### src/rtl/down_counter_pkg.sv
// rtl/down_counter_pkg.sv - shared defaults for the down counter
package down_counter_pkg;

  localparam int          DEFAULT_WIDTH       = 4;
  localparam logic [31:0] DEFAULT_RESET_VALUE = 32'h0000_000F;

endpackage

### src/rtl/down_counter_tc.sv
// rtl/down_counter_tc.sv - terminal-count decode and next-value select
module down_counter_tc #(
  parameter int               WIDTH   = 4,
  parameter logic [WIDTH-1:0] RELOAD  = '1,
  parameter bit               WRAP_EN = 1'b1
) (
  input  logic [WIDTH-1:0] count,
  output logic             zero,
  output logic [WIDTH-1:0] count_next,
  output logic             wrap_next
);

  always_comb begin
    zero       = (count == '0);
    count_next = count - {{(WIDTH-1){1'b0}}, 1'b1};
    wrap_next  = 1'b0;
    // At terminal count either reload (and flag the wrap) or park at zero.
    if (zero) begin
      count_next = WRAP_EN ? RELOAD : '0;
      wrap_next  = WRAP_EN;
    end
  end

endmodule

### src/rtl/down_counter.sv
// rtl/down_counter.sv - free-running down counter with wrap/saturate option
module down_counter
  import down_counter_pkg::*;
#(
  parameter int          WIDTH       = DEFAULT_WIDTH,
  parameter logic [31:0] RESET_VALUE = DEFAULT_RESET_VALUE,
  parameter bit          WRAP_EN     = 1'b1
) (
  input  logic             clk,
  input  logic             reset,
  output logic [WIDTH-1:0] counter,
  output logic             zero,
  output logic             wrap
);

  // Oversized reset values keep only their low WIDTH bits.
  localparam logic [WIDTH-1:0] RELOAD = RESET_VALUE[WIDTH-1:0];

  logic [WIDTH-1:0] counter_q, counter_d;
  logic             wrap_q, wrap_d;
  logic [WIDTH-1:0] count_next;
  logic             wrap_next;

  down_counter_tc #(
    .WIDTH   (WIDTH),
    .RELOAD  (RELOAD),
    .WRAP_EN (WRAP_EN)
  ) u_tc (
    .count      (counter_q),
    .zero       (zero),
    .count_next (count_next),
    .wrap_next  (wrap_next)
  );

  always_comb begin
    counter_d = count_next;
    wrap_d    = wrap_next;
  end

  always_ff @(posedge clk) begin
    if (reset) begin
      counter_q <= RELOAD;
      wrap_q    <= 1'b0;
    end else begin
      counter_q <= counter_d;
      wrap_q    <= wrap_d;
    end
  end

  assign counter = counter_q;
  assign wrap    = wrap_q;

endmodule

### config.mk
export PLATFORM = ihp-sg13g2
export DESIGN_NAME = down_counter
export DESIGN_NICKNAME = d
export VERILOG_FILES = /design/src/rtl/down_counter_pkg.sv /design/src/rtl/down_counter_tc.sv /design/src/rtl/down_counter.sv
export SDC_FILE = /design/constraint.sdc
export NUM_CORES = 1
export LEC_CHECK = 0
export BUFFER_PORTS_ARGS = -buffer_cell sg13g2_buf_2
export CAP_MARGIN = 20
export CORE_AREA = 18 18 81 84
export DETAILED_ROUTE_END_ITERATION = 12
export DIE_AREA = 0 0 99 102
export PLACE_DENSITY = 0.37
export REMOVE_ABC_BUFFERS = 1
export SYNTH_ARGS = -nofsm -noshare
export SYNTH_HDL_FRONTEND = slang
export SYNTH_HIERARCHICAL = 1
export SYNTH_SLANG_ARGS = --single-unit
### constraint.sdc
create_clock -name clk -period 0.8 [get_ports clk]
set_clock_uncertainty 0.1 [all_clocks]
set_input_delay 0.12 -clock clk [delete_from_list [all_inputs] [get_ports clk]]
set_output_delay 0.12 -clock clk [all_outputs]
set_load 0.03 [all_outputs]
==> results of run 1 <==
[final cells by class]
type / instances / area [µm²]
fillers: 308 / 3430
flip-flops and latches: 5 / 249
repair buffers: 13 / 138
multi-input cells: 11 / 122
tie cells: 5 / 36.3
clock buffers: 3 / 27.2
clock inverters: 1 / 5.44
inverters: 1 / 5.44
[cell usage after synthesis, drive strengths merged]
cell type,number
tiehi,1
o21ai,1
nor2b,2
nor3,1
nand2b,1
dfrbpq,5
buf,1
xor2,1
xnor2,1
inv,1
or2,4
[registers in the layout (all words and copies together) (netlist names)]
register  cells
counter       4
wrap          1
[report_power, final]
part | internal, µW | switching (µW) | total (µW)
clock network | 77.4 | 68.4 | 146
logic | 23.7 | 28.3 | 52.1
registers | 334 | 4.71 | 338
[worst max-delay path: cells and delay by family, from the launching register on]
family	cells	cell delay, ns
buffers and inverters	1	0.10
DFF	1	0.19
and+or+nand+nor	2	0.26
[logic make-up after synthesis]
group / count (synthesis)
AND/OR/NAND/NOR: 8
flip-flops: 5
XOR/XNOR: 2
buffers and inverters: 2
AO/OA/AOI/OAI: 1
other: 1
[per-layer routing]
layer | vias to the layer above | global-route usage [%]
Metal3 | 0 | 1.64
Metal2 | 56 | 3.57
Metal1 | 95 | -
Metal5 | - | 0
Metal4 | 0 | 0
[final timing paths]
kind / endpoint / slack [ns] / cells past startpoint
setup / recovery: zero / -0.11 / 3
hold / removal: wrap / 0.02 / 2
setup reg to reg: counter[3] / -0.04 / 5
hold reg to reg: counter[3] / 0.30 / 2
[what timing repair did]
action	4_1_cts	5_1_grt
setup buffers	2	1
resized for setup	5	5
endpoints found under the setup margin	4	7
gates cloned	0	0
pin swaps	1	2
hold buffers	0	0
[per-stage QoR]
step | util, % | cells | TNS, ns | setup WS, ns | hold slack, ns
2_1_floorplan | - | 22 | -0.381 | -0.264 | 0.0728
3_3_place_gp | 12.4 | 33 | 0 | 0.0174 | 0.178
4_1_cts | 14.0 | 38 | -0.175 | -0.117 | 0.0255
6_report | 14.5 | 39 | -0.187 | -0.107 | 0.0244
5_1_grt | 14.5 | 39 | -0.435 | -0.169 | 0.0275
3_5_place_dp | 12.4 | 33 | 0 | 0.0194 | 0.178
==> flow_metrics.tcl, run 1 <==
set metrics [dict create \
    setup_slack_ns -0.107 \
    metal3_length_um 255 \
    rows 17 \
    tightest_slew_ns 0.0882 \
    wire_per_inst_um 19.2 \
    io_buffers 7 \
    place_congestion 0.436 \
    grt_usage_pct 1.25 \
    ctsLongestPathBuffers 2 \
    required_ns 0.58 \
    core_area_mm2 0.00401 \
    drv_fanout 0 \
    cts_buffers 3 \
    reg2reg_from "counter[1]" \
    root_buffer "buf_2" \
    dieArea_mm2 0.0101 \
    fin_crit_sh_pct 113 \
    fin_area_um2 582 \
    syn2layout_area_growth_pct 52.1 \
    grt-ovfl-total 0 \
    syn_inst 19 \
    crit_fanout 2 \
    htree_levels 1 \
    p_leak_uw 0.214 \
    critPathMaxStageDelay_ns 0.19 \
    initial_core_util_pct 9.55 \
    place_area_um2 497 \
    wl_um 749 \
    critPathSlowestCell "dfrbpq_2" \
    power_density_mw_per_mm2 921 \
    crit_type "reg2out" \
    syn-mean-instance-area_um2 20.1 \
    hp-class "in2reg" \
    dpl.hpwl_um 598 \
    yosys_warnings 4 \
    setup_viol 4 \
    layout_common_cells "buf_2, tiehi, or2_1" \
    die_height_um 102 \
    end_kind "output pin" \
    drive_gt1_share_pct 43.6 \
    yosysTopAreaCell "dfrbpq_1" \
    synthXorXnorAreaFrac_pct 7.58 \
    antenna_found_initial 0 \
    ys_types 11 \
    yosys_register_bits 5 \
    hp-start "reset" \
    pin_count 8 \
    first_global_vias 178 \
    synthMuxAreaShare_pct 0 \
    drt_iter0_drc 4 \
    wl_metal2_um 494 \
    antenna_left 0 \
    antenna_cells 0 \
    final_hold_viol_count 0 \
    worstPathArrival_ns 0.69 \
    slew_violations 0 \
    grt_max_degree 6 \
    finalPower_uw 537 \
    setup.worst_path.start "counter[1]" \
    ys_seq_area_share_pct 64.0 \
    synthTopCellsByArea "dfrbpq_1, or2_1, nor2b_1" \
    viasPerCell 3.87 \
    synth_compound_area_share_pct 2.37 \
    status "complete, but fails checks" \
    min_period_ns 0.907 \
    ir_drop_uv 1420 \
    highest_layer "Metal3" \
    syn_area_um2 383 \
    slew_headroom_pct 96.5 \
    clkTransAtPathRegs_ns 0.04 \
    cts_tree "done" \
    die_w_um 99 \
    wl_metal4_um 0 \
    startpoint_type "register" \
    violations "negative setup slack" \
    clock-sinks 5 \
    synth_comb_area_leader "simple AND/OR/NAND/NOR gates" \
    drc 0 \
    grt_setup_unrepaired "yes" \
    synth-simple-area-share_pct 20.9 \
    cap_violations 0 \
    layout.cells.most_common "buf_2" \
    path_cells "nor3_2, nor2b_2, buf_8" \
    layout.nets 42 \
    drt_pass1_iterations 2 \
    clock_latency_ns 0.14 \
    nWellTaps 0 \
    yosysTopAreaCellShare_pct 64.0 \
    grt_pass1_wl_um 1250 \
    timing.fmax_mhz 1100 \
    num_vias 151 \
]
Power figures use the tool's default switching activity.
==> run 2: changes to the inputs <==
--- a/config.mk
+++ b/config.mk
@@ -7,9 +7,10 @@
 export LEC_CHECK = 0
 export BUFFER_PORTS_ARGS = -buffer_cell sg13g2_buf_2
 export CAP_MARGIN = 20
-export CORE_AREA = 18 18 81 84
+export CORE_AREA = 20 20 83 86
+export CTS_CLUSTER_DIAMETER = 200
 export DETAILED_ROUTE_END_ITERATION = 12
-export DIE_AREA = 0 0 99 102
+export DIE_AREA = 0 0 103 106
 export PLACE_DENSITY = 0.37
 export REMOVE_ABC_BUFFERS = 1
 export SYNTH_ARGS = -nofsm -noshare
==> flow_metrics.tcl, run 2 (synthesized netlist as in run 1, its figures left out) <==
set metrics [dict create \
    grt_pass1_wl_um 1120 \
    syn2layout_area_growth_pct 51.2 \
    die_w_um 103 \
    critPathSlowestCell "dfrbpq_2" \
    critPathBufInv 1 \
    min_period_ns 0.899 \
    cp.depth 3 \
    path_cells "nor3_2, nor2b_2, buf_8" \
    dieArea_mm2 0.0109 \
    rr_worst_depth 5 \
    grt_max_degree 6 \
    drive_gt1_share_pct 38.5 \
    whs_path_depth 2 \
    clkTransAtPathRegs_ns 0.04 \
    final_hold_viol_count 0 \
    pin_count 8 \
    crit_fanout 2 \
    grt_usage_pct 1.09 \
    layout_common_cells "buf_2, tiehi, buf_1" \
    nWellTaps 0 \
    p_int_uw 436 \
    setup_slack_ns -0.0988 \
    fin_crit_sh_pct 112 \
    worstPathArrival_ns 0.68 \
    largest_reg_flops 4 \
    status "complete, but fails checks" \
    wl_metal4_um 0 \
    setup_viol 3 \
    wl_metal2_um 379 \
    p_comb_share_pct 9.7 \
    wl_um 747 \
    ctsHoldBuffers 0 \
    post-place-ws_ns 0.00530 \
    hp-class "in2reg" \
    drc 0 \
    initial_core_util_pct 10.1 \
    p_leak_uw 0.200 \
    ir_drop_uv 2530 \
    root_buffer "buf_2" \
    rows 16 \
    clock-sinks 5 \
    first_global_vias 186 \
    finalPower_uw 536 \
    drt_pass1_iterations 1 \
    grt-ovfl-total 0 \
    antenna_found_initial 0 \
    grt_setup_unrepaired "yes" \
    violations "negative setup slack" \
    cts_tree "done" \
    io_buffers 7 \
    htree_levels 1 \
    wire_per_inst_um 19.2 \
    required_ns 0.58 \
    clock_latency_ns 0.14 \
    drt_iter0_drc 0 \
    tns_ns -0.170 \
    timing.fmax_mhz 1110 \
    antenna_cells 0 \
    num_vias 156 \
    layout.nets 42 \
    core_area_mm2 0.00377 \
    cts_buffers 3 \
    ctsLongestPathBuffers 2 \
    startpoint_type "register" \
    viasPerCell 4.00 \
    dpl.hpwl_um 584 \
    fillers 291 \
    layout.cells.most_common "buf_2" \
    end_kind "output pin" \
    power.clock.fraction_pct 27.0 \
    p_sw_share_pct 18.6 \
    die_height_um 106 \
    seqPwrFrac_pct 63.2 \
    critPathMaxStageDelay_ns 0.19 \
    metal3_length_um 367 \
    tightest_slew_ns 0.0866 \
    slew_violations 0 \
    antenna_left 0 \
    cp_top_family "simple AND/OR/NAND/NOR gates" \
    slew_headroom_pct 96.5 \
    crit_type "reg2out" \
    place_congestion 0.472 \
    cap_violations 0 \
    power_density_mw_per_mm2 925 \
    drv_fanout 0 \
    switchingPower_uw 99.9 \
]
[run 2: changes by cell type in the layout (fill, tap and decap cells not counted)]
cell / previous run / this run
buf_2: 10 / 8
buf_1: 3 / 5
[run 2: stage by stage]
step | utilization [%] | hold WS (ns) | std cells | area, µm²
floorplan | - | 0.0728 | 22 | 405
global placement | 13.2 | 0.180 | 33 | 497
detailed placement | 13.2 | 0.179 | 33 | 497
CTS | 14.9 | 0.0249 | 38 | 561
global route | 15.3 | 0.0258 | 39 | 579
finish | 15.3 | 0.0234 | 39 | 579
[run 2: layout make-up]
cell class	count	area, µm²	area share (%)
clock buffers	3	27.2	4.70
inverters	1	5.44	0.940
multi-input cells	11	122	21.0
tie cells	5	36.3	6.27
flip-flops and latches	5	249	42.9
clock inverters	1	5.44	0.940
repair buffers	13	134	23.2
[run 2: layer usage]
| metal | vias to the layer above | GRT usage (%) | share of wire [%] |
|---|---|---|---|
| Metal1 | 95 | - | - |
| Metal2 | 61 | 2.44 | 51 |
| Metal3 | 0 | 1.97 | 49 |
| Metal4 | 0 | 0 | 0 |
| Metal5 | - | 0 | 0 |
[run 2: path summary, 6_finish.rpt]
check             start    endpoint  slack [ns]
min reg2reg  counter[3]  counter[3]        0.30
min               reset        wrap        0.02
max reg2reg  counter[0]  counter[3]       -0.05
max          counter[0]        zero        -0.1
[run 2: power groups by stage]
stage	Combinational (µW)	Sequential, µW	Clock (µW)
after global placement	48.2	339	0
after detailed placement	48.1	339	0
after floorplan	13.5	353	0
final	52.2	339	145
after global routing	57.8	340	160
after CTS	50.2	336	151
[run 2: timing repair]
item | CTS | global route
setup buffers | 1 | 1
endpoints found under the setup margin | 4 | 6
pin swaps | 1 | 1
resized for setup | 4 | 4
